Note: the PDK is modified. The flow below ran on IHP SG13G2 with a modified .lib file, in which the cells' delays, pin capacitances and power were randomly rescaled. The results are therefore not those of the original IHP SG13G2. The other PDK files (.lef, .gds, wire RC) are unchanged.

File: config.mk
export PLATFORM = ihp-sg13g2
export DESIGN_NAME = ternary_mvm_stream
export DESIGN_NICKNAME = d
export VERILOG_FILES = /design/src/rtl/ternary_mvm_stream.sv
export SDC_FILE = /design/constraint.sdc
export NUM_CORES = 1
export LEC_CHECK = 0
export ABC_CLOCK_PERIOD_IN_PS = 9100
export BUFFER_PORTS_ARGS = -buffer_cell sg13g2_buf_2
export CORE_ASPECT_RATIO = 1.2
export CORE_MARGIN = 25
export CORE_UTILIZATION = 55
export CTS_CLUSTER_SIZE = 8
export DETAILED_ROUTE_END_ITERATION = 8
export HOLD_SLACK_MARGIN = 0.15
export LIB_FILES = /design/modified/sg13g2_stdcell_typ_1p20V_25C.lib
export PLACE_DENSITY = 0.72
export SLEW_MARGIN = 25
export SYNTH_ARGS = -nofsm -noshare
export SYNTH_HDL_FRONTEND = slang
export SYNTH_SLANG_ARGS = --single-unit
File: constraint.sdc
create_clock -name clk -period 9.1 [get_ports clk]
set_clock_uncertainty 0.1 [all_clocks]
set_input_delay 1.365 -clock clk [delete_from_list [all_inputs] [get_ports clk]]
set_output_delay 1.365 -clock clk [all_outputs]
set_load 0.02 [all_outputs]
File: src/rtl/ternary_mvm_stream.sv
// ternary_mvm_stream: streaming ternary-weight matrix-vector multiply.
// A vector of IN_LEN signed elements arrives LANES per beat; every column
// accumulates weight(r,c)*x_r in parallel. Once the vector is complete, the
// OUT_LEN column sums are drained one word per handshake, each saturated or
// wrapped to BW bits.
//
// Ports:
//   clk, rst_n           clock, asynchronous active-low reset
//   in_valid / in_ready  input beat handshake (ready only while accumulating)
//   vec_in               LANES signed elements, lane l at [l*BW +: BW]
//   w                    ternary weights, weight(r,c) at [2*(r*OUT_LEN+c) +: 2]
//   clear                synchronous abort of the vector in flight
//   out_valid/out_ready  result word handshake (valid only while draining)
//   vec_out              current result word
//   out_last             high on column OUT_LEN-1
//   sat_flag             current word was clamped (SAT=1 only)
module ternary_mvm_stream #(
    parameter int unsigned IN_LEN  = 16,
    parameter int unsigned OUT_LEN = 8,
    parameter int unsigned BW      = 8,
    parameter int unsigned LANES   = 2,
    parameter int unsigned SAT     = 1
) (
    input  logic                          clk,
    input  logic                          rst_n,
    input  logic                          in_valid,
    output logic                          in_ready,
    input  logic [LANES*BW-1:0]           vec_in,
    input  logic [2*IN_LEN*OUT_LEN-1:0]   w,
    input  logic                          clear,
    output logic                          out_valid,
    input  logic                          out_ready,
    output logic [BW-1:0]                 vec_out,
    output logic                          out_last,
    output logic                          sat_flag
);

    localparam int unsigned BEATS   = IN_LEN / LANES;
    localparam int unsigned ACC_W   = BW + $clog2(IN_LEN) + 1;
    localparam int unsigned KW      = (BEATS > 1) ? $clog2(BEATS) : 1;
    localparam int unsigned JW      = (OUT_LEN > 1) ? $clog2(OUT_LEN) : 1;
    localparam int unsigned BEAT_WW = 2 * LANES * OUT_LEN;

    localparam logic [KW-1:0] LAST_K = KW'(BEATS - 1);
    localparam logic [JW-1:0] LAST_J = JW'(OUT_LEN - 1);

    localparam logic signed [ACC_W-1:0] MAX_V = ACC_W'((1 << (BW - 1)) - 1);
    localparam logic signed [ACC_W-1:0] MIN_V = ~MAX_V;

    localparam logic [0:0] ACCUM = 1'b0;
    localparam logic [0:0] DRAIN = 1'b1;

    logic [0:0]              state_q, state_d;
    logic [KW-1:0]           k_q, k_d;
    logic [JW-1:0]           j_q, j_d;
    logic signed [ACC_W-1:0] acc_q [OUT_LEN];
    logic signed [ACC_W-1:0] acc_d [OUT_LEN];

    logic                    in_ready_d, out_valid_d, out_last_d, sat_flag_d;
    logic [BW-1:0]           vec_out_d;

    logic [BEAT_WW-1:0]      beat_w;
    logic signed [ACC_W-1:0] sum;
    logic signed [ACC_W-1:0] lane;
    logic signed [ACC_W-1:0] sel;
    logic [1:0]              wsel;
    logic                    over, under;

    // State register, counters, accumulators and registered outputs
    always_ff @(posedge clk or negedge rst_n) begin
        if (!rst_n) begin
            state_q   <= ACCUM;
            k_q       <= '0;
            j_q       <= '0;
            for (int c = 0; c < int'(OUT_LEN); c++) begin
                acc_q[c] <= '0;
            end
            in_ready  <= 1'b1;
            out_valid <= 1'b0;
            vec_out   <= '0;
            out_last  <= 1'b0;
            sat_flag  <= 1'b0;
        end else begin
            state_q   <= state_d;
            k_q       <= k_d;
            j_q       <= j_d;
            for (int c = 0; c < int'(OUT_LEN); c++) begin
                acc_q[c] <= acc_d[c];
            end
            in_ready  <= in_ready_d;
            out_valid <= out_valid_d;
            vec_out   <= vec_out_d;
            out_last  <= out_last_d;
            sat_flag  <= sat_flag_d;
        end
    end

    // Next state, accumulate datapath and next output values
    always_comb begin
        state_d     = state_q;
        k_d         = k_q;
        j_d         = j_q;
        for (int c = 0; c < int'(OUT_LEN); c++) begin
            acc_d[c] = acc_q[c];
        end
        in_ready_d  = 1'b1;
        out_valid_d = 1'b0;
        out_last_d  = 1'b0;
        sat_flag_d  = 1'b0;
        vec_out_d   = '0;
        sum         = '0;
        lane        = '0;
        wsel        = 2'b00;
        sel         = '0;
        over        = 1'b0;
        under       = 1'b0;

        // Only the weight rows belonging to the current beat are used
        beat_w = BEAT_WW'(w >> (BEAT_WW * k_q));

        if (clear) begin
            state_d = ACCUM;
            k_d     = '0;
            j_d     = '0;
        end else if (state_q == ACCUM) begin
            if (in_valid) begin
                for (int c = 0; c < int'(OUT_LEN); c++) begin
                    // First beat restarts the sum, so no separate acc wipe is needed
                    sum = (k_q == '0) ? '0 : acc_q[c];
                    for (int l = 0; l < int'(LANES); l++) begin
                        lane = ACC_W'(signed'(vec_in[l*BW +: BW]));
                        wsel = beat_w[2*(l*int'(OUT_LEN)+c) +: 2];
                        if (wsel == 2'b01) begin
                            sum = sum + lane;
                        end else if (wsel == 2'b11) begin
                            sum = sum - lane;
                        end
                    end
                    acc_d[c] = sum;
                end
                if (k_q == LAST_K) begin
                    state_d = DRAIN;
                    k_d     = '0;
                    j_d     = '0;
                end else begin
                    k_d = k_q + KW'(1);
                end
            end
        end else begin
            if (out_ready) begin
                if (j_q == LAST_J) begin
                    state_d = ACCUM;
                    k_d     = '0;
                    j_d     = '0;
                end else begin
                    j_d = j_q + JW'(1);
                end
            end
        end

        // Output word for the column selected after this edge
        for (int c = 0; c < int'(OUT_LEN); c++) begin
            if (j_d == JW'(c)) begin
                sel = acc_d[c];
            end
        end
        over  = sel > MAX_V;
        under = sel < MIN_V;

        in_ready_d  = (state_d == ACCUM);
        out_valid_d = (state_d == DRAIN);
        if (state_d == DRAIN) begin
            out_last_d = (j_d == LAST_J);
            if (SAT != 0) begin
                sat_flag_d = over | under;
                vec_out_d  = over  ? MAX_V[BW-1:0] :
                             under ? MIN_V[BW-1:0] : sel[BW-1:0];
            end else begin
                vec_out_d  = sel[BW-1:0];
            end
        end
    end

endmodule

File: ihp-sg13g2_excerpts/config.mk
# From ihp-sg13g2/config.mk (excerpt)
# The design's config.mk overrides what is set with ?=.
export DONT_USE_CELLS += \
sg13g2_lgcp_1 \
sg13g2_sighold \
sg13g2_slgcp_1 \
sg13g2_dfrbp_2
export IO_PLACER_V ?= Metal2
export IO_PLACER_H ?= Metal3
export CORE_MARGIN ?= 17.5
export PLACE_DENSITY ?= 0.65
export MIN_ROUTING_LAYER    ?= Metal2
export MAX_ROUTING_LAYER    ?= Metal5
File: ihp-sg13g2_excerpts/tech.lef
# From ihp-sg13g2/lef/sg13g2_tech.lef (excerpt)
LAYER Metal2
  TYPE ROUTING ;
  DIRECTION VERTICAL ;
  PITCH 0.48 ;
  WIDTH 0.20 ;
END Metal2
LAYER Metal3
  TYPE ROUTING ;
  DIRECTION HORIZONTAL ;
  PITCH 0.42 ;
  WIDTH 0.20 ;
END Metal3
LAYER Metal4
  TYPE ROUTING ;
  DIRECTION VERTICAL ;
  PITCH 0.48 ;
  WIDTH 0.20 ;
END Metal4
LAYER Metal5
  TYPE ROUTING ;
  DIRECTION HORIZONTAL ;
  PITCH 0.42 ;
  WIDTH 0.20 ;
END Metal5
# From ihp-sg13g2/lef/sg13g2_stdcell.lef (excerpt)
SITE CoreSite
  CLASS CORE ;
  SIZE 0.48 BY 3.78 ;
END CoreSite
File: ihp-sg13g2_excerpts/setRC.tcl
# From ihp-sg13g2/setRC.tcl (excerpt)
# kohm/um and pF/um, for estimates until the routed wires are extracted.
set_layer_rc -layer Metal2 -resistance 2.53519E-03 -capacitance 1.69121E-04
set_layer_rc -layer Metal3 -resistance 1.54329E-03 -capacitance 1.82832E-04
set_layer_rc -layer Metal4 -resistance 6.31424E-04 -capacitance 1.66454E-04
set_layer_rc -layer Metal5 -resistance 6.84051E-04 -capacitance 8.57431E-05
set_wire_rc -signal -resistance 2.07259E-03 -capacitance 1.73072E-04
set_wire_rc -clock -resistance 2.48603E-03 -capacitance 1.44812E-04
File: ihp-sg13g2_excerpts/modified/cells.lib
/* Modified .lib (not the original IHP SG13G2 values) */
/* An excerpt, not the whole library; the values are the modified ones that the flow read. Cells:
   for some kinds of gate, the type with the most instances after synthesis of run 1. Some cells of
   the worst setup path after layout of run 1 are included. Some of that path's arcs have their
   delay table, with only the index points near the path's slews and loads. Where several tables fit
   an arc's edges, the slowest sets its delay; tables that set no delay on this path are left out.
   The other tables are samples, cut to their first index points. Other cells, attributes and tables
   are omitted. */
/* /design/modified/sg13g2_stdcell_typ_1p20V_25C.lib (modified) */
library (sg13g2_stdcell_typ_1p20V_25C) {
  delay_model : table_lookup;
  capacitive_load_unit (1,pf);
  leakage_power_unit : "1pW";
  time_unit : "1ns";
  voltage_unit : "1V";
  input_threshold_pct_fall : 50;
  input_threshold_pct_rise : 50;
  nom_voltage : 1.2;
  output_threshold_pct_fall : 50;
  output_threshold_pct_rise : 50;
  slew_lower_threshold_pct_fall : 20;
  slew_lower_threshold_pct_rise : 20;
  slew_upper_threshold_pct_fall : 80;
  slew_upper_threshold_pct_rise : 80;
  power_lut_template (POWER_7x7ds1) {
    variable_1 : input_transition_time;
    variable_2 : total_output_net_capacitance;
  }
  lu_table_template (TIMING_DELAY_7x7ds1) {
    variable_1 : input_net_transition;
    variable_2 : total_output_net_capacitance;
  }
  power_lut_template (passive_POWER_7x1ds1) {
    variable_1 : input_transition_time;
  }
  cell (sg13g2_a21oi_1) {
    area : 9.072;
    cell_leakage_power : 114.477;
    pin (Y) {
      direction : "output";
      function : "!((A1*A2)+B1)";
    }
    pin (A1) {
      direction : "input";
      capacitance : 0.0020796;
    }
    pin (A2) {
      direction : "input";
      capacitance : 0.00210415;
    }
    pin (B1) {
      direction : "input";
      capacitance : 0.00198602;
    }
  }
  cell (sg13g2_a221oi_1) {
    area : 14.5152;
    pin (Y) {
      direction : "output";
      function : "!((A1*A2)+(B1*B2)+C1)";
      timing () {
        related_pin : "B2";
        timing_sense : negative_unate;
        timing_type : combinational;
        when : "(A1 * !A2 * B1 * !C1)";
        cell_rise (TIMING_DELAY_7x7ds1) {
          index_1 ("0.0186, 0.0966");
          index_2 ("0.001, 0.0234, 0.039");
          values ( \
            "0.133097, 0.380556, 0.55075", \
            "0.168971, 0.418612, 0.589218" \
          );
        }
      }
    }
    pin (A1) {
      direction : "input";
      capacitance : 0.00204692;
    }
    pin (A2) {
      direction : "input";
      capacitance : 0.0020717;
    }
    pin (B1) {
      direction : "input";
      capacitance : 0.00201793;
    }
    pin (B2) {
      direction : "input";
      capacitance : 0.00208421;
    }
    pin (C1) {
      direction : "input";
      capacitance : 0.00197057;
    }
  }
  cell (sg13g2_and2_1) {
    area : 9.072;
    cell_leakage_power : 130.73;
    pin (X) {
      direction : "output";
      function : "(A*B)";
    }
    pin (A) {
      direction : "input";
      capacitance : 0.00264426;
    }
    pin (B) {
      direction : "input";
      capacitance : 0.00263756;
    }
  }
  cell (sg13g2_and3_2) {
    area : 12.7008;
    pin (X) {
      direction : "output";
      function : "(A*B*C)";
      timing () {
        related_pin : "C";
        timing_sense : positive_unate;
        timing_type : combinational;
        cell_rise (TIMING_DELAY_7x7ds1) {
          index_1 ("0.0186, 0.0966");
          index_2 ("0.001, 0.0468");
          values ( \
            "0.11251, 0.192529", \
            "0.13953, 0.219798" \
          );
        }
      }
    }
    pin (A) {
      direction : "input";
      capacitance : 0.00265664;
    }
    pin (B) {
      direction : "input";
      capacitance : 0.00262492;
    }
    pin (C) {
      direction : "input";
      capacitance : 0.00262895;
    }
  }
  cell (sg13g2_buf_1) {
    area : 7.2576;
    cell_leakage_power : 110.317;
    pin (X) {
      direction : "output";
      function : "A";
      timing () {
        related_pin : "A";
        timing_sense : positive_unate;
        timing_type : combinational;
        cell_rise (TIMING_DELAY_7x7ds1) {
          index_1 ("0.0186, 0.0966, 0.174, 0.3294, 0.6408");
          index_2 ("0.0234, 0.039, 0.0648, 0.108");
          values ( \
            "0.148756, 0.204969, 0.297757, 0.45275", \
            "0.192504, 0.248809, 0.34145, 0.496681", \
            "0.220305, 0.276502, 0.3693, 0.524323", \
            "0.261488, 0.31758, 0.409958, 0.564799", \
            "0.32122, 0.376831, 0.469092, 0.623358" \
          );
        }
      }
    }
    pin (A) {
      direction : "input";
      capacitance : 0.00239919;
    }
  }
  cell (sg13g2_dfrbpq_1) {
    area : 48.9888;
    cell_leakage_power : 551.357;
    pin (Q) {
      direction : "output";
      function : "IQ";
      timing () {
        related_pin : "CLK";
        timing_sense : non_unate;
        timing_type : rising_edge;
        cell_rise (TIMING_DELAY_7x7ds1) {
          index_1 ("0.0186, 0.0966");
          index_2 ("0.0648, 0.108");
          values ( \
            "0.2997, 0.406093", \
            "0.333435, 0.439898" \
          );
        }
      }
    }
    pin (CLK) {
      direction : "input";
      capacitance : 0.00243732;
      internal_power () {
        rise_power (passive_POWER_7x1ds1) {
          index_1 ("0.0186, 0.0966");
          values ( \
            "0.0123724, 0.0119398" \
          );
        }
      }
    }
    pin (D) {
      direction : "input";
      capacitance : 0.00124927;
    }
    pin (RESET_B) {
      direction : "input";
      capacitance : 0.00447626;
    }
    ff (IQ,IQN) {
      clear : "RESET_B'";
      clocked_on : "CLK";
      next_state : "D";
    }
  }
  cell (sg13g2_inv_1) {
    area : 5.4432;
    cell_leakage_power : 45.3623;
    pin (Y) {
      direction : "output";
      function : "!(A)";
      timing () {
        related_pin : "A";
        timing_sense : negative_unate;
        timing_type : combinational;
        cell_rise (TIMING_DELAY_7x7ds1) {
          index_1 ("0.0186, 0.0966, 0.174");
          index_2 ("0.001, 0.0234");
          values ( \
            "0.0207703, 0.0857459", \
            "0.0402317, 0.128653", \
            "0.0499539, 0.16264" \
          );
        }
      }
    }
    pin (A) {
      direction : "input";
      capacitance : 0.0026954;
    }
  }
  cell (sg13g2_mux2_1) {
    area : 18.144;
    cell_leakage_power : 142.877;
    pin (X) {
      direction : "output";
      function : "(!S*A0)+(S*A1)";
      timing () {
        related_pin : "A0";
        timing_sense : positive_unate;
        timing_type : combinational;
        cell_rise (TIMING_DELAY_7x7ds1) {
          index_1 ("0.0186, 0.0966");
          index_2 ("0.001, 0.0234, 0.039");
          values ( \
            "0.108867, 0.206182, 0.267351", \
            "0.157805, 0.255578, 0.31688" \
          );
        }
      }
    }
    pin (A0) {
      direction : "input";
      capacitance : 0.00269713;
    }
    pin (A1) {
      direction : "input";
      capacitance : 0.00279807;
    }
    pin (S) {
      direction : "input";
      capacitance : 0.0048988;
    }
  }
  cell (sg13g2_nand2_1) {
    area : 7.2576;
    cell_leakage_power : 54.4346;
    pin (Y) {
      direction : "output";
      function : "!(A*B)";
      internal_power () {
        related_pin : "B";
        rise_power (POWER_7x7ds1) {
          index_1 ("0.0186, 0.0966");
          index_2 ("0.001, 0.0234");
          values ( \
            "0.00145779, 0.00156805", \
            "0.00134379, 0.00146632" \
          );
        }
      }
    }
    pin (A) {
      direction : "input";
      capacitance : 0.00259734;
    }
    pin (B) {
      direction : "input";
      capacitance : 0.00268031;
    }
  }
  cell (sg13g2_nand4_1) {
    area : 10.8864;
    pin (Y) {
      direction : "output";
      function : "!(A*B*C*D)";
      timing () {
        related_pin : "B";
        timing_sense : negative_unate;
        timing_type : combinational;
        cell_fall (TIMING_DELAY_7x7ds1) {
          index_1 ("0.3294, 0.6408, 1.263");
          index_2 ("0.001, 0.0234");
          values ( \
            "0.13506, 0.348487", \
            "0.170668, 0.435566", \
            "0.223564, 0.567717" \
          );
        }
      }
    }
    pin (A) {
      direction : "input";
      capacitance : 0.00258393;
    }
    pin (B) {
      direction : "input";
      capacitance : 0.00270931;
    }
    pin (C) {
      direction : "input";
      capacitance : 0.00272616;
    }
    pin (D) {
      direction : "input";
      capacitance : 0.00269941;
    }
  }
  cell (sg13g2_nor2_1) {
    area : 7.2576;
    cell_leakage_power : 83.7527;
    pin (Y) {
      direction : "output";
      function : "!(A+B)";
    }
    pin (A) {
      direction : "input";
      capacitance : 0.00240214;
    }
    pin (B) {
      direction : "input";
      capacitance : 0.00230606;
    }
  }
  cell (sg13g2_nor3_2) {
    area : 16.3296;
    pin (Y) {
      direction : "output";
      function : "!(A+B+C)";
      timing () {
        related_pin : "B";
        timing_sense : negative_unate;
        timing_type : combinational;
        cell_rise (TIMING_DELAY_7x7ds1) {
          index_1 ("0.0966, 0.174, 0.3294");
          index_2 ("0.001, 0.0468");
          values ( \
            "0.122264, 0.408929", \
            "0.142213, 0.444805", \
            "0.166889, 0.513306" \
          );
        }
      }
    }
    pin (A) {
      direction : "input";
      capacitance : 0.00455016;
    }
    pin (B) {
      direction : "input";
      capacitance : 0.00454392;
    }
    pin (C) {
      direction : "input";
      capacitance : 0.00440176;
    }
  }
  cell (sg13g2_o21ai_1) {
    area : 9.072;
    cell_leakage_power : 96.2464;
    pin (Y) {
      direction : "output";
      function : "!((A1+A2)*B1)";
      timing () {
        related_pin : "A2";
        timing_sense : negative_unate;
        timing_type : combinational;
        cell_fall (TIMING_DELAY_7x7ds1) {
          index_1 ("0.0186, 0.0966, 0.174");
          index_2 ("0.001, 0.0234");
          values ( \
            "0.0361766, 0.122979", \
            "0.0575604, 0.155242", \
            "0.0692496, 0.18184" \
          );
        }
      }
      internal_power () {
        related_pin : "B1";
        rise_power (POWER_7x7ds1) {
          index_1 ("0.0186, 0.0966");
          index_2 ("0.001, 0.0234, 0.039");
          values ( \
            "0.00119104, 0.00155222, 0.00154686", \
            "0.00108318, 0.00138622, 0.00141363" \
          );
        }
      }
    }
    pin (A1) {
      direction : "input";
      capacitance : 0.00316926;
    }
    pin (A2) {
      direction : "input";
      capacitance : 0.00314016;
    }
    pin (B1) {
      direction : "input";
      capacitance : 0.00301705;
    }
  }
  cell (sg13g2_or2_1) {
    area : 9.072;
    cell_leakage_power : 128.682;
    pin (X) {
      direction : "output";
      function : "(A+B)";
    }
    pin (A) {
      direction : "input";
      capacitance : 0.0021725;
    }
    pin (B) {
      direction : "input";
      capacitance : 0.00202147;
    }
  }
  cell (sg13g2_or3_2) {
    area : 14.5152;
    pin (X) {
      direction : "output";
      function : "(A+B+C)";
      timing () {
        related_pin : "B";
        timing_sense : positive_unate;
        timing_type : combinational;
        cell_rise (TIMING_DELAY_7x7ds1) {
          index_1 ("0.174, 0.3294");
          index_2 ("0.001, 0.0468, 0.078");
          values ( \
            "0.188295, 0.287593, 0.344759", \
            "0.245143, 0.35058, 0.407548" \
          );
        }
      }
    }
    pin (A) {
      direction : "input";
      capacitance : 0.00227541;
    }
    pin (B) {
      direction : "input";
      capacitance : 0.00221896;
    }
    pin (C) {
      direction : "input";
      capacitance : 0.0021091;
    }
  }
  cell (sg13g2_xnor2_1) {
    area : 14.5152;
    cell_leakage_power : 157.761;
    pin (Y) {
      direction : "output";
      function : "!(A^B)";
    }
    pin (A) {
      direction : "input";
      capacitance : 0.00573423;
    }
    pin (B) {
      direction : "input";
      capacitance : 0.00519008;
    }
  }
  cell (sg13g2_xor2_1) {
    area : 14.5152;
    pin (X) {
      direction : "output";
      function : "(A^B)";
      timing () {
        related_pin : "A";
        timing_sense : positive_unate;
        timing_type : combinational;
        when : "!B";
        cell_rise (TIMING_DELAY_7x7ds1) {
          index_1 ("0.0186, 0.0966, 0.174");
          index_2 ("0.001, 0.0234");
          values ( \
            "0.105598, 0.302291", \
            "0.159792, 0.355489", \
            "0.19641, 0.391177" \
          );
        }
      }
    }
    pin (A) {
      direction : "input";
      capacitance : 0.00586018;
    }
    pin (B) {
      direction : "input";
      capacitance : 0.00523832;
    }
  }
}
(results with the modified .lib)
# The excerpt's cells in the synthesized netlist of run 1
synth_cells_by_type:
  columns: ["cell_type", "n", "total_area_um2"]
  rows:
  - ["nand2_1", 682, 4949.7]
  - ["nor2_1", 582, 4223.9]
  - ["o21ai_1", 527, 4780.9]
  - ["buf_1", 488, 3541.7]
  - ["a21oi_1", 376, 3411.1]
  - ["a221oi_1", 233, 3382.0]
  - ["nand4_1", 195, 2122.8]
  - ["and2_1", 179, 1623.9]
  - ["xnor2_1", 164, 2380.5]
  - ["mux2_1", 160, 2903.0]
  - ["inv_1", 136, 740.3]
  - ["dfrbpq_1", 122, 5976.6]
  - ["or2_1", 89, 807.4]
  - ["xor2_1", 31, 450.0]
  - ["nor3_2", 29, 473.6]
  - ["or3_2", 1, 14.5]
  - ["and3_2", 1, 12.7]
  - ["types not in the excerpt (25)", 2120, 26004.9]
  - ["all cells", 6115, 67799.6]

# Cell delays on the worst setup path of the routed design of run 1
# Loads are pin plus wire capacitance. Wire resistance can move a delay away from a plain table lookup.
layout_launch:
  path_type: "reg-to-reg"
  launch_clock_arrival_ns: 0.4116
layout_arcs:
  columns: ["cell_type", "pins", "edge_in_out", "wire_delay_in_ns", "input_transition_ns", "fanout", "output_load_pF", "arc_delay_ns", "t_out_ns"]
  rows:
  - ["dfrbpq_1", "CLK -> Q", "rise -> rise", 0.0000, 0.0298, 5, 0.0842, 0.3512, 0.7628]
  - ["buf_1", "A -> X", "rise -> rise", 0.0014, 0.3056, 8, 0.0515, 0.3552, 1.1194]
  - ["or3_2", "B -> X", "rise -> rise", 0.0006, 0.2772, 8, 0.0352, 0.3028, 1.4228]
  - ["buf_1", "A -> X", "rise -> rise", 0.0004, 0.1148, 7, 0.0755, 0.3846, 1.8078]
  - ["buf_1", "A -> X", "rise -> rise", 0.0023, 0.4007, 8, 0.0646, 0.4220, 2.2322]
  - ["buf_1", "A -> X", "rise -> rise", 0.0007, 0.3451, 6, 0.0322, 0.2958, 2.5286]
  - ["buf_1", "A -> X", "rise -> rise", 0.0008, 0.1786, 7, 0.0373, 0.2709, 2.8004]
  - ["buf_1", "A -> X", "rise -> rise", 0.0002, 0.2036, 7, 0.0374, 0.2781, 3.0787]
  - ["a21o_1", "A2 -> X", "rise -> rise", 0.0002, 0.2044, 1, 0.0035, 0.1952, 3.2741]
  - ["and3_2", "C -> X", "rise -> rise", 0.0000, 0.0423, 2, 0.0087, 0.1342, 3.4083]
  - ["nor4_2", "D -> Y", "rise -> fall", 0.0000, 0.0530, 2, 0.0053, 0.0547, 3.4631]
  - ["a221oi_1", "C1 -> Y", "fall -> rise", 0.0000, 0.1337, 4, 0.0214, 0.3224, 3.7855]
  - ["[... 2 more ...]", null, null, null, null, null, null, null, null]
  - ["nor2_2", "A -> Y", "rise -> fall", 0.0003, 0.3337, 3, 0.0119, 0.1655, 4.6535]
  - ["a221oi_1", "A2 -> Y", "fall -> rise", 0.0002, 0.1124, 6, 0.0306, 0.5178, 5.1715]
  - ["a21o_1", "A2 -> X", "rise -> rise", 0.0010, 0.5367, 3, 0.0133, 0.3183, 5.4908]
  - ["a221oi_1", "A1 -> Y", "rise -> fall", 0.0002, 0.0913, 1, 0.0116, 0.1670, 5.6579]
  - ["nor3_2", "B -> Y", "fall -> rise", 0.0002, 0.1437, 2, 0.0117, 0.2038, 5.8620]
  - ["xor2_1", "A -> X", "rise -> rise", 0.0001, 0.1626, 1, 0.0040, 0.2172, 6.0793]
  - ["o21ai_1", "A2 -> Y", "rise -> fall", 0.0000, 0.1052, 2, 0.0102, 0.0997, 6.1791]
  - ["a221oi_1", "B2 -> Y", "fall -> rise", 0.0001, 0.0850, 1, 0.0188, 0.3620, 6.5412]
  - ["nand4_1", "B -> Y", "rise -> fall", 0.0005, 0.3827, 3, 0.0167, 0.2969, 6.8386]
  - ["nor3_2", "B -> Y", "fall -> rise", 0.0002, 0.2391, 1, 0.0037, 0.1717, 7.0104]
  - ["o21ai_1", "B1 -> Y", "rise -> fall", 0.0000, 0.1198, 8, 0.0375, 0.2156, 7.2260]
  - ["o21ai_1", "B1 -> Y", "fall -> rise", 0.0011, 0.2103, 1, 0.0052, 0.0840, 7.3111]
layout_path_end:
  arrival_ns: 7.3111
  t_required_ns: 9.2895
  setup_slack_ns: 1.9784

(results with the modified .lib)
==> summary.txt, run 1 <==
Die
  • Tap cell count: 0
  • Initial core utilization: 0.556
  • Row cnt: 101
  • IO Pins: 289
  • Core ar.: 122000 sq um
  • Die Y: 435 microns
  • Die Area: 161000 sq um
  • Die X: 371 microns

STA
  • Final worst slack: 1.98 ns
  • RSZ-0062 raised after global routing: false
  • Max-fanout violation count: 1
  • Max Clock Freq: 140 MHz
  • Sum Neg Setup Slack: 0 ns
  • Slew margin rel.: 0.410
  • Max-slew violations: 0
  • Period utilization: 0.783
  • Min Tclk post-route: 7.12 ns
  • Least-Margin Pin Slew: 1.48 ns
  • Final hold viol count: 0
  • Endpoints failing setup: 0

CTS
  • CTS tree: done
  • Total clock sinks: 122
  • CTS Buf Count: 49
  • Clk root buf: buf_16
  • H-tree depth: 5
  • Clock Latency Late Sink: 0.41 ns
  • Post-CTS Setup Inserts: 0
  • CTS clk-pin slew, worst paths: 0.03 ns
  • Hold Buf Count CTS: 0
  • Cts repair resizes: 0
  • Max Buffers Root-to-Sink: 3

Setup path
  • Critical Path RT: 9.29 ns
  • CP Class: flop to flop
  • Crit path DAT: 7.31 ns
  • Worst setup EP type: flop
  • CP max stage cell: a221oi_1
  • CP peak stage delay: 0.52 ns
  • Crit Reg-Reg Startpoint: k_q[1]
  • CP Launch Point: k_q[1]
  • Crit Path Max Fanout: 8
  • Worst setup SP type: flop

Synthesis
  • Gate count after technology mapping: 6115
  • Area leader, netlist: dfrbpq_1
  • Synth top area share: 0.0882
  • Synth top cells by count: nand2_1 (682), nor2_1 (582), o21ai_1 (527), buf_1 (488), a21oi_1 (376)
  • Number of synthesized register bits: 122
  • XOR/XNOR share of the synthesized area: 0.0417
  • Post-Syn Area: 67800 sq um
  • Post-synthesis compound-gate area fraction: 0.233
  • Post-synthesis net count: 6392
  • Mean Syn Cell Area: 11.1 sq um
  • Largest family of logic cells by synthesized area: simple AND/OR/NAND/NOR gates
  • Post-synthesis mux area share: 0.0735
  • Count leader, synth: nand2_1
  • Synth cell types: 42
  • Post-synthesis sequential area ratio: 0.0882
  • Synth warn: 1
  • Ranking of synthesized cells by area: dfrbpq_1 (8.8%), nand2_1 (7.3%), o21ai_1 (7.1%)
  • Commonest register cell after synthesis: dfrbpq_1
  • Simple-Gate Fraction of Synth Area: 0.398

Power and ir drop
  • Sequential share of power: 0.215
  • Clock power frac: 0.203
  • Switching pwr: 2.79 mW
  • Int Pwr: 3.37 mW
  • Design Power: 6.16 mW
  • Power share of the combinational group: 0.582
  • Leak pwr: 2730 nW
  • Net Sw Frac: 0.452
  • Peak supply drop: 2.15 mV
  • Power per cell area: 92.5 nW/um^2

Placed design
  • Post-placement cell area: 64300 sq um
  • Dpl hpwl: 182 mm
  • Port bufs: 288
  • GP Congestion: 0.674
  • Setup WS pre-CTS: 1.98 ns

Global routing
  • GRT Total Usage: 0.170
  • Largest net degree at the start of global routing: 17
  • Vias in the first global route: 42.0k
  • First-pass GRT wire length: 317 mm
  • GRT overflow: 0
  • Number of antenna violations at the first check in global routing: 1

Drt
  • Iter 0 DRT Violations: 6486
  • Drt total wl: 218 mm
  • Detailed-route via count: 48.0k
  • Final ANT Viol Nets: 0
  • Pre-Repair DR Iteration Count: 6
  • Vias/cell: 7.95
  • WL per Instance: 36.1 microns
  • Residual DRC: 0

Min path
  • Min-Delay Path Class: flop to flop
  • Hold Crit Start: acc_q[79]

Cells and area
  • Layout area overhead: -1.81%
  • Antenna cells: 0
  • Fin nets: 6316
  • Filler cell count: 7288
  • Share of cells above drive strength 1: 0.0748
  • Final instance area: 66600 sq um

Flow run
  • Max capacitance violation total: 0

Status
  • Failing checks: max-fanout violations
  • Status: finished, violations left
## sequential cells by signal (all words and copies together), names as in the netlist
name	count
acc_q	104
in_ready	1
j_q	3
k_q	3
out_last	1
sat_flag	1
state_q	1
vec_out	8
## per-stage QoR
| stage | hold slack, ns | util | std cells |
|---|---|---|---|
| 3_5_place_dp | 0.164 | 0.527 | 5988 |
| 4_1_cts | 0.179 | 0.545 | 6043 |
| 6_report | 0.181 | 0.545 | 6043 |
| 3_3_place_gp | 0.160 | 0.527 | 5988 |
| 2_1_floorplan | 0.220 | - | 6115 |
| 5_1_grt | 0.201 | 0.545 | 6043 |
## final cells by class
cell class | count | area, sq um | area share
clock inverters | 6 | 32.7 | 0.000491
flip-flops and latches | 122 | 5980 | 0.0898
multi-input cells | 4840 | 50600 | 0.760
clock buffers | 49 | 2220 | 0.0334
repair buffers | 887 | 6960 | 0.105
inverters | 139 | 762 | 0.0114
## placed cells by master, fill, tap and decap left out, types with 30 or more instances in the layout
master,Yosys,final
a21o_1,172,172
a21oi_1,376,376
a221oi_1,233,233
a22oi_1,169,169
and2_1,179,179
and3_1,74,74
and4_1,82,82
buf_1,488,599
buf_16,12,49
buf_2,299,288
dfrbpq_1,122,122
inv_1,136,142
mux2_1,160,160
mux4_1,54,54
nand2_1,682,682
nand2b_1,114,114
nand3_1,315,315
nand3b_1,37,37
nand4_1,195,195
nor2_1,582,582
nor2_2,30,30
nor2b_1,65,65
nor3_1,189,189
nor4_1,98,98
o21ai_1,527,527
or2_1,89,89
or3_1,78,78
or4_1,63,63
xnor2_1,164,164
xor2_1,31,31
## power by group through the flow
stage               Sequential [mW]  Combinational [mW]  Clock [mW]
CTS                            1.31                3.44        1.24
detailed placement             1.32                3.42           0
finish                         1.32                3.59        1.25
floorplan                      1.15                3.14           0
global route                   1.34                3.87        1.27
global placement               1.32                3.37           0
## logic make-up after synthesis
logic type,Yosys count
flops,122
buf+inv,1153
compound gates,1492
simple gates,2938
mux,215
xor+xnor,195
## worst max-delay path, delay by kind of cell, from the launching register on
kind / cells / cell delay, ns
flip-flops: 1 / 0.35
buffers and inverters: 6 / 2.01
AO/OA/AOI/OAI: 11 / 2.99
AND/OR/NAND/NOR: 7 / 1.32
XOR/XNOR: 1 / 0.22
## final timing paths
path | to | slack [ns] | depth (start not counted)
max | vec_out[2] | 1.98 | 25
min | acc_q[79] | 0.18 | 2
max reg2reg | vec_out[2] | 1.98 | 25
min reg2reg | acc_q[79] | 0.18 | 2
max in group asynchronous | acc_q[28] | 6.18 | 6
min in group asynchronous | acc_q[24] | 1.12 | 1
## per-layer routing
layer / GRT usage / part of all wire / vias up / routed length [microns]
Metal2: 0.405 / 0.41 / 22100 / 89200
Metal3: 0.243 / 0.40 / 4315 / 87500
Metal5: 0.00186 / 0.0084 / - / 1830
Metal1: - / - / 21500 / -
Metal4: 0.0499 / 0.18 / 179 / 39700
(Power assumes the default switching activity.)
==> run 2: changes to the inputs <==
--- a/config.mk
+++ b/config.mk
@@ -5,7 +5,8 @@
 export SDC_FILE = /design/constraint.sdc
 export NUM_CORES = 1
 export LEC_CHECK = 0
-export ABC_CLOCK_PERIOD_IN_PS = 9100
+export ABC_AREA = 1
+export ABC_CLOCK_PERIOD_IN_PS = 6400
 export BUFFER_PORTS_ARGS = -buffer_cell sg13g2_buf_2
 export CORE_ASPECT_RATIO = 1.2
 export CORE_MARGIN = 25
@@ -14,7 +15,7 @@
 export DETAILED_ROUTE_END_ITERATION = 8
 export HOLD_SLACK_MARGIN = 0.15
 export LIB_FILES = /design/modified/sg13g2_stdcell_typ_1p20V_25C.lib
-export PLACE_DENSITY = 0.72
+export PLACE_DENSITY = 0.76
 export SLEW_MARGIN = 25
 export SYNTH_ARGS = -nofsm -noshare
 export SYNTH_HDL_FRONTEND = slang
==> constraint.sdc (replaced) <==
create_clock -name clk -period 6.4 [get_ports clk]
set_clock_uncertainty 0.1 [all_clocks]
set_input_delay 0.96 -clock clk [delete_from_list [all_inputs] [get_ports clk]]
set_output_delay 0.96 -clock clk [all_outputs]
set_load 0.02 [all_outputs]
(results with the modified .lib)
==> summary.txt, run 2 <==
STA
  • Max-slew violations: 0 (unchanged)
  • Min Tclk post-route: 4.99 ns (was 7.12 ns)
  • RSZ-0062 raised after global routing: false (unchanged)
  • Final hold viol count: 0 (unchanged)
  • Max-fanout violation count: 1 (unchanged)
  • Max Clock Freq: 200 MHz (was 140 MHz)
  • Period utilization: 0.779 (was 0.783)
  • Least-Margin Pin Slew: 1.02 ns (was 1.48 ns)
  • Hold Slack: 0.190 ns (was 0.181 ns)
  • Sum Neg Setup Slack: 0 ns (unchanged)
  • Endpoints failing setup: 0 (unchanged)
  • Slew margin rel.: 0.593 (was 0.410)

Setup path
  • CP Class: flop to flop (unchanged)
  • Critical Path RT: 6.61 ns (was 9.29 ns)
  • Worst setup EP type: flop (unchanged)
  • Reg-to-Reg End: vec_out[5] (was vec_out[2])
  • Crit Reg-Reg Startpoint: k_q[1] (unchanged)
  • Worst setup SP type: flop (unchanged)
  • CP max stage cell: buf_1 (was a221oi_1)
  • CP peak stage delay: 0.39 ns (was 0.52 ns)
  • Most used cell, CP: nand2_2
  • Worst setup path endpoint: vec_out[5] (was vec_out[2])
  • CP Launch Point: k_q[1] (unchanged)
  • R2R Setup Slk: 1.41 ns (was 1.98 ns)
  • R2R depth: 42 (was 25)
  • Crit path DAT: 5.20 ns (was 7.31 ns)
  • Crit Path Max Fanout: 8 (unchanged)

Drt
  • DRT Metal2 WL: 61.1 mm (was 89.2 mm)
  • WL per Instance: 25.5 microns (was 36.1 microns)
  • Final ANT Viol Nets: 0 (unchanged)
  • Routed length on Metal3: 61.6 mm (was 87.5 mm)
  • Drt total wl: 141 mm (was 218 mm)
  • Residual DRC: 0 (unchanged)
  • Detailed-route via count: 34.9k (was 48.0k)
  • Pre-Repair DR Iteration Count: 5 (was 6)
  • Vias/cell: 6.33 (was 7.95)
  • Iter 0 DRT Violations: 3242 (was 6486)
  • Metal4 Wirelength: 17.4 mm (was 39.7 mm)

Cells and area
  • Antenna cells: 0 (unchanged)
  • Non-filler cells, final: 5510 (was 6043)
  • Max reg flops: 104 (unchanged)
  • Share of cells above drive strength 1: 0.174 (was 0.0748)
  • Layout area overhead: 2.43% (was -1.81%)
  • Top flop regs: acc_q: 104 flops, vec_out: 8 flops (unchanged)
  • Most frequent cells in the layout: nand2_1 (1756), nand3_1 (1055), inv_1 (601), nand2_2 (451), buf_2 (288) (was nand2_1 (682), buf_1 (599), nor2_1 (582), o21ai_1 (527), a21oi_1 (376))
  • Biggest register: acc_q (unchanged)
  • Most common cell after layout, fill and taps aside: nand2_1 (unchanged)
  • Filler cell count: 5732 (was 7288)
  • Final instance area: 52500 sq um (was 66600 sq um)
  • Fin nets: 5783 (was 6316)

Status
  • Status: finished, violations left (unchanged)
  • Failing checks: max-fanout violations (unchanged)

Synthesis
  • Post-Syn Area: 51200 sq um (was 67800 sq um)
  • Commonest register cell after synthesis: dfrbpq_1 (unchanged)
  • Synth warn: 1 (unchanged)
  • Post-synthesis net count: 5496 (was 6392)
  • Synth cell types: 30 (was 42)
  • Synth top area share: 0.249 (was 0.0882)
  • Area leader, netlist: nand2_1 (was dfrbpq_1)
  • Number of synthesized register bits: 122 (unchanged)
  • Gate count after technology mapping: 5219 (was 6115)
  • Mean Syn Cell Area: 9.82 sq um (was 11.1 sq um)
  • Post-synthesis sequential area ratio: 0.117 (was 0.0882)
  • Ranking of synthesized cells by area: nand2_1 (25%), nand3_1 (19%), dfrbpq_1 (12%) (was dfrbpq_1 (8.8%), nand2_1 (7.3%), o21ai_1 (7.1%))
  • Synth top cells by count: nand2_1 (1756), nand3_1 (1055), inv_1 (595), nand2_2 (451), o21ai_1 (243) (was nand2_1 (682), nor2_1 (582), o21ai_1 (527), buf_1 (488), a21oi_1 (376))
  • Count leader, synth: nand2_1 (unchanged)

CTS
  • CTS Buf Count: 49 (unchanged)
  • Cts repair resizes: 0 (unchanged)
  • Max Buffers Root-to-Sink: 3 (unchanged)
  • Clk root buf: buf_16 (unchanged)
  • Clock Latency Late Sink: 0.41 ns (about the same)
  • Hold Buf Count CTS: 0 (unchanged)
  • Total clock sinks: 122 (unchanged)
  • Post-CTS Setup Inserts: 0 (unchanged)
  • H-tree depth: 5 (unchanged)
  • CTS clk-pin slew, worst paths: 0.03 ns (about the same)
  • CTS tree: done (unchanged)

Global routing
  • Most used routing layer: Metal2 (unchanged)
  • Routing usage on Metal3: 0.224 (was 0.243)
  • GRT overflow: 0 (unchanged)
  • Metal4 Use GR: 0.0201 (was 0.0499)
  • GRT Total Usage: 0.142 (was 0.170)
  • Largest net degree at the start of global routing: 17 (unchanged)
  • Number of antenna violations at the first check in global routing: 0 (was 1)
  • Metal2 usage: 0.335 (was 0.405)
  • First-pass GRT wire length: 212 mm (was 317 mm)
  • Vias in the first global route: 32.0k (was 42.0k)

Die
  • Die Area: 126000 sq um (was 161000 sq um)
  • Die Y: 384 microns (was 435 microns)
  • Die X: 329 microns (was 371 microns)
  • Initial core utilization: 0.554 (was 0.556)
  • Tap cell count: 0 (unchanged)
  • IO Pins: 289 (unchanged)
  • Core ar.: 92400 sq um (was 122000 sq um)
  • Row cnt: 88 (was 101)

Min path
  • Min-Delay Path Class: flop to flop (unchanged)
  • Hold Crit Depth: 2 (unchanged)

Placed design
  • Dpl hpwl: 119 mm (was 182 mm)
  • GP Congestion: 0.631 (was 0.674)
  • Post-placement cell area: 50200 sq um (was 64300 sq um)
  • Placed cell count: 5455 (was 5988)
  • Port bufs: 288 (unchanged)

Power and ir drop
  • Leak pwr: 1930 nW (was 2730 nW)
  • Power per cell area: 178 nW/um^2 (was 92.5 nW/um^2)
  • Peak supply drop: 9.78 mV (was 2.15 mV)

Flow run
  • Max capacitance violation total: 0 (unchanged)
-- run 2: cell count changes after synthesis, moves of 418 or more --
| cell | previous run | this run |
|---|---|---|
| nand2_1 | 682 | 1756 |
| nand3_1 | 315 | 1055 |
| nor2_1 | 582 | 19 |
| inv_1 | 136 | 595 |
| nand2_2 | 6 | 451 |
| buf_1 | 488 | 70 |
-- run 2: how the worst min path moves through the flow --
stage	startpoint	end	slack, ns
6_report	acc_q[0]	acc_q[0]	0.19
4_1_cts	acc_q[0]	acc_q[0]	0.19
3_3_place_gp	acc_q[0]	acc_q[0]	0.18
2_1_floorplan	acc_q[78]	acc_q[78]	0.15
5_1_grt	acc_q[78]	acc_q[78]	0.21
3_5_place_dp	acc_q[0]	acc_q[0]	0.18
-- run 2: layout make-up --
| class | count | area (sq um) | share of cell area |
|---|---|---|---|
| flip-flops and latches | 122 | 5980 | 0.114 |
| inverters | 740 | 4500 | 0.0857 |
| clock inverters | 6 | 32.7 | 0.000622 |
| clock buffers | 49 | 2220 | 0.0423 |
| multi-input cells | 4026 | 35100 | 0.669 |
| repair buffers | 567 | 4640 | 0.0883 |
-- run 2: report_power, final --
group / internal, mW / switching [mW]
Sequential: 1.64 / 0.158
Clock: 1.35 / 0.398
Combinational: 1.73 / 4.08
-- run 2: per-stage QoR --
stage | util | worst slack [ns] | total power [mW]
global route | 0.568 | 0.996 | 10.1
floorplan | - | 2.66 | 6.75
detailed placement | 0.543 | 1.41 | 7.40
global placement | 0.543 | 1.47 | 7.26
CTS | 0.568 | 1.50 | 9.19
finish | 0.568 | 1.41 | 9.35
-- run 2: worst max-delay path: cells and delay by family (launching register included) --
kind / cells / cell delay, ns
and+or+nand+nor: 34 / 2.96
buffers and inverters: 8 / 1.67
DFF: 1 / 0.18
-- run 2: cell families (layout without fill, tap and decap cells) --
group | count (synthesis) | after routing | share of synthesized area
XOR/XNOR | 41 | 41 | 0.0116
buffers and inverters | 1071 | 1362 | 0.198
AND/OR/NAND/NOR | 3632 | 3632 | 0.605
flip-flops | 122 | 122 | 0.117
AO/OA/AOI/OAI | 353 | 353 | 0.0688
-- run 2: metal layers --
metal / part of all wire / up-vias
Metal5: 0.0035 / -
Metal4: 0.12 / 75
Metal3: 0.44 / 2039
Metal2: 0.43 / 15600
Metal1: - / 17200
==> run 3: changes to the inputs <==
--- a/config.mk
+++ b/config.mk
@@ -5,8 +5,8 @@
 export SDC_FILE = /design/constraint.sdc
 export NUM_CORES = 1
 export LEC_CHECK = 0
-export ABC_AREA = 1
-export ABC_CLOCK_PERIOD_IN_PS = 6400
+export ABC_AREA = 0
+export ABC_CLOCK_PERIOD_IN_PS = 4900
 export BUFFER_PORTS_ARGS = -buffer_cell sg13g2_buf_2
 export CORE_ASPECT_RATIO = 1.2
 export CORE_MARGIN = 25
@@ -15,7 +15,7 @@
 export DETAILED_ROUTE_END_ITERATION = 8
 export HOLD_SLACK_MARGIN = 0.15
 export LIB_FILES = /design/modified/sg13g2_stdcell_typ_1p20V_25C.lib
-export PLACE_DENSITY = 0.76
+export PLACE_DENSITY = 0.72
 export SLEW_MARGIN = 25
 export SYNTH_ARGS = -nofsm -noshare
 export SYNTH_HDL_FRONTEND = slang
==> constraint.sdc (replaced) <==
create_clock -name clk -period 4.9 [get_ports clk]
set_clock_uncertainty 0.1 [all_clocks]
set_input_delay 0.735 -clock clk [delete_from_list [all_inputs] [get_ports clk]]
set_output_delay 0.735 -clock clk [all_outputs]
set_load 0.02 [all_outputs]
(results with the modified .lib)
==> summary.txt, run 3 (synthesized netlist as in run 1, its figures left out) <==
STA
  • Max-fanout violation count: 1 (unchanged)
  • Max-slew violations: 0 (unchanged)
  • Hold Slack: 0.163 ns (was 0.190 ns)
  • Endpoints failing setup: 9 (was 0)
  • Period utilization: 1.06 (was 0.779)
  • Final hold viol count: 0 (unchanged)
  • Min Tclk post-route: 5.18 ns (was 4.99 ns)
  • Least-Margin Pin Slew: 0.679 ns (was 1.02 ns)
  • Final worst slack: -0.283 ns (was 1.41 ns)
  • Slew margin rel.: 0.729 (was 0.593)
  • Max Clock Freq: 193 MHz (was 200 MHz)
  • RSZ-0062 raised after global routing: true (was false)

Cells and area
  • Biggest register: acc_q (unchanged)
  • Multi-input gate area: 50800 sq um (was 35100 sq um)
  • Most common cell after layout, fill and taps aside: buf_1 (was nand2_1)
  • Filler cell count: 6661 (was 5732)
  • Most frequent cells in the layout: buf_1 (1501), nand2_1 (679), nor2_1 (577), o21ai_1 (527), buf_2 (481) (was nand2_1 (1756), nand3_1 (1055), inv_1 (601), nand2_2 (451), buf_2 (288))
  • Share of cells above drive strength 1: 0.110 (was 0.174)
  • Non-filler cells, final: 7261 (was 5510)
  • Fin nets: 7534 (was 5783)
  • Max reg flops: 104 (unchanged)
  • Antenna cells: 0 (unchanged)
  • Top flop regs: acc_q: 104 flops, vec_out: 8 flops (unchanged)
  • FF/Latch Area: 5980 sq um (about the same)
  • Layout area overhead: 14.5% (was 2.43%)

Global routing
  • Vias in the first global route: 46.2k (was 32.0k)
  • Largest net degree at the start of global routing: 17 (unchanged)
  • First-pass GRT wire length: 338 mm (was 212 mm)
  • GRT overflow: 0 (unchanged)
  • GRT Total Usage: 0.180 (was 0.142)
  • Number of antenna violations at the first check in global routing: 0 (unchanged)

Die
  • Tap cell count: 0 (unchanged)
  • Row cnt: 101 (was 88)
  • Core ar.: 122000 sq um (was 92400 sq um)
  • IO Pins: 289 (unchanged)
  • Die Area: 161000 sq um (was 126000 sq um)
  • Initial core utilization: 0.556 (was 0.554)
  • Die Y: 435 microns (was 384 microns)
  • Die X: 371 microns (was 329 microns)

Min path
  • Min-Delay Path Class: flop to flop (unchanged)

Setup path
  • Most used cell, CP: buf_1 (was nand2_2)
  • Crit path DAT: 5.39 ns (was 5.20 ns)
  • Critical Path RT: 5.10 ns (was 6.61 ns)
  • Crit Path Max Fanout: 7 (was 8)
  • CP max stage cell: mux4_1 (was buf_1)
  • Worst setup SP type: flop (unchanged)
  • CP peak stage delay: 0.38 ns (was 0.39 ns)
  • Worst setup EP type: flop (unchanged)
  • CP Buf/Inv Count: 23 (was 8)
  • Delay-heaviest family, CP: buffers and inverters (was simple AND/OR/NAND/NOR gates)
  • CP Class: flop to flop (unchanged)

CTS
  • CTS Buf Count: 49 (unchanged)
  • Hold Buf Count CTS: 0 (unchanged)
  • Total clock sinks: 122 (unchanged)
  • H-tree depth: 5 (unchanged)
  • CTS clk-pin slew, worst paths: 0.03 ns (about the same)
  • Clock Latency Late Sink: 0.42 ns (was 0.41 ns)
  • CTS tree: done (unchanged)
  • Clk root buf: buf_16 (unchanged)
  • Max Buffers Root-to-Sink: 3 (unchanged)

Status
  • Failing checks: max-fanout violations, negative setup slack (was max-fanout violations)
  • Status: finished, violations left (unchanged)

Flow run
  • Max capacitance violation total: 0 (unchanged)

Drt
  • Vias/cell: 7.24 (was 6.33)
  • Drt total wl: 231 mm (was 141 mm)
  • Iter 0 DRT Violations: 6159 (was 3242)
  • Residual DRC: 0 (unchanged)
  • Pre-Repair DR Iteration Count: 7 (was 5)
  • Detailed-route via count: 52.6k (was 34.9k)
  • WL per Instance: 31.9 microns (was 25.5 microns)
  • Final ANT Viol Nets: 0 (unchanged)

Placed design
  • Port bufs: 288 (unchanged)
  • Dpl hpwl: 195 mm (was 119 mm)
  • Placed cell count: 7121 (was 5455)
  • GP Congestion: 0.673 (was 0.631)

Power and ir drop
  • Leak pwr: 2450 nW (was 1930 nW)
  • Peak supply drop: 6.49 mV (was 9.78 mV)
  • Power per cell area: 167 nW/um^2 (was 178 nW/um^2)
==> run 3: cell types whose count changed in the layout (fill, tap and decap cells not counted), moves of 158 or more <==
cell / delta
buf_2: +193
a221oi_1: +204
nand3_1: -740
buf_1: +1222
o21ai_1: +284
nor2_1: +558
inv_1: -459
nand2_2: -442
a22oi_1: +168
mux2_1: +158
nor3_1: +186
nand2_1: -1077
a21oi_1: +333
==> run 3: metrics by stage <==
step	area, sq um	setup slack (ns)	util	power, mW	TNS (ns)
floorplan	67800	0.203	-	7.95	0
global placement	74300	-0.392	0.609	9.95	-3.39
detailed placement	74400	-0.628	0.609	10.1	-5.33
CTS	77000	0.00604	0.631	12.5	0
global route	77600	-0.565	0.636	13.7	-3.31
finish	77600	-0.283	0.636	13.0	-1.36
==> run 3: final cells by class <==
| type | count | share of cell area |
|---|---|---|
| timing repair buffer | 2105 | 0.230 |
| inverter | 139 | 0.00986 |
| clock buffer | 49 | 0.0286 |
| clock inverter | 6 | 0.000421 |
| multi-input combinational | 4840 | 0.654 |
| sequential | 122 | 0.0770 |
==> run 3: worst paths after layout <==
check	depth (start not counted)	endpoint	slack [ns]	startpoint
worst max-delay path	36	vec_out[6]	-0.28	k_q[1]
worst min-delay path	2	acc_q[102]	0.16	acc_q[102]
worst max register to register	36	vec_out[6]	-0.28	k_q[1]
worst min register to register	2	acc_q[102]	0.16	acc_q[102]
max in group asynchronous	5	acc_q[36]	2.74	rst_n
min in group asynchronous	1	acc_q[18]	0.57	rst_n
==> run 3: tightest hold or removal path, delay by kind of cell (launching register included) <==
family,cells,cell delay (ns)
simple gates,1,0.03
compound gates,1,0.03
flops,1,0.16
==> run 3: report_power, final <==
part / total (mW) / internal [mW] / switching [mW]
Clock: 2.30 / 1.77 / 0.528
Sequential: 2.51 / 2.08 / 0.428
Combinational: 8.19 / 3.52 / 4.67
==> run 3: what timing repair did <==
item | 4_1_cts | 5_1_grt
pin swaps | 23 | 75
setup endpoints to repair | 9 | 10
endpoints found under the hold margin | 0 | 0
gates cloned | 0 | 0
gates resized for setup | 30 | 55
setup buffers | 30 | 61
==> run 3: routing by layer <==
layer   vias to the layer above  global-route usage  routed length (microns)
Metal1                    23900                   -                        -
Metal2                    23600               0.420                    94400
Metal3                     4767               0.251                    89700
Metal4                      273              0.0687                    44900
Metal5                        -             0.00148                     2390
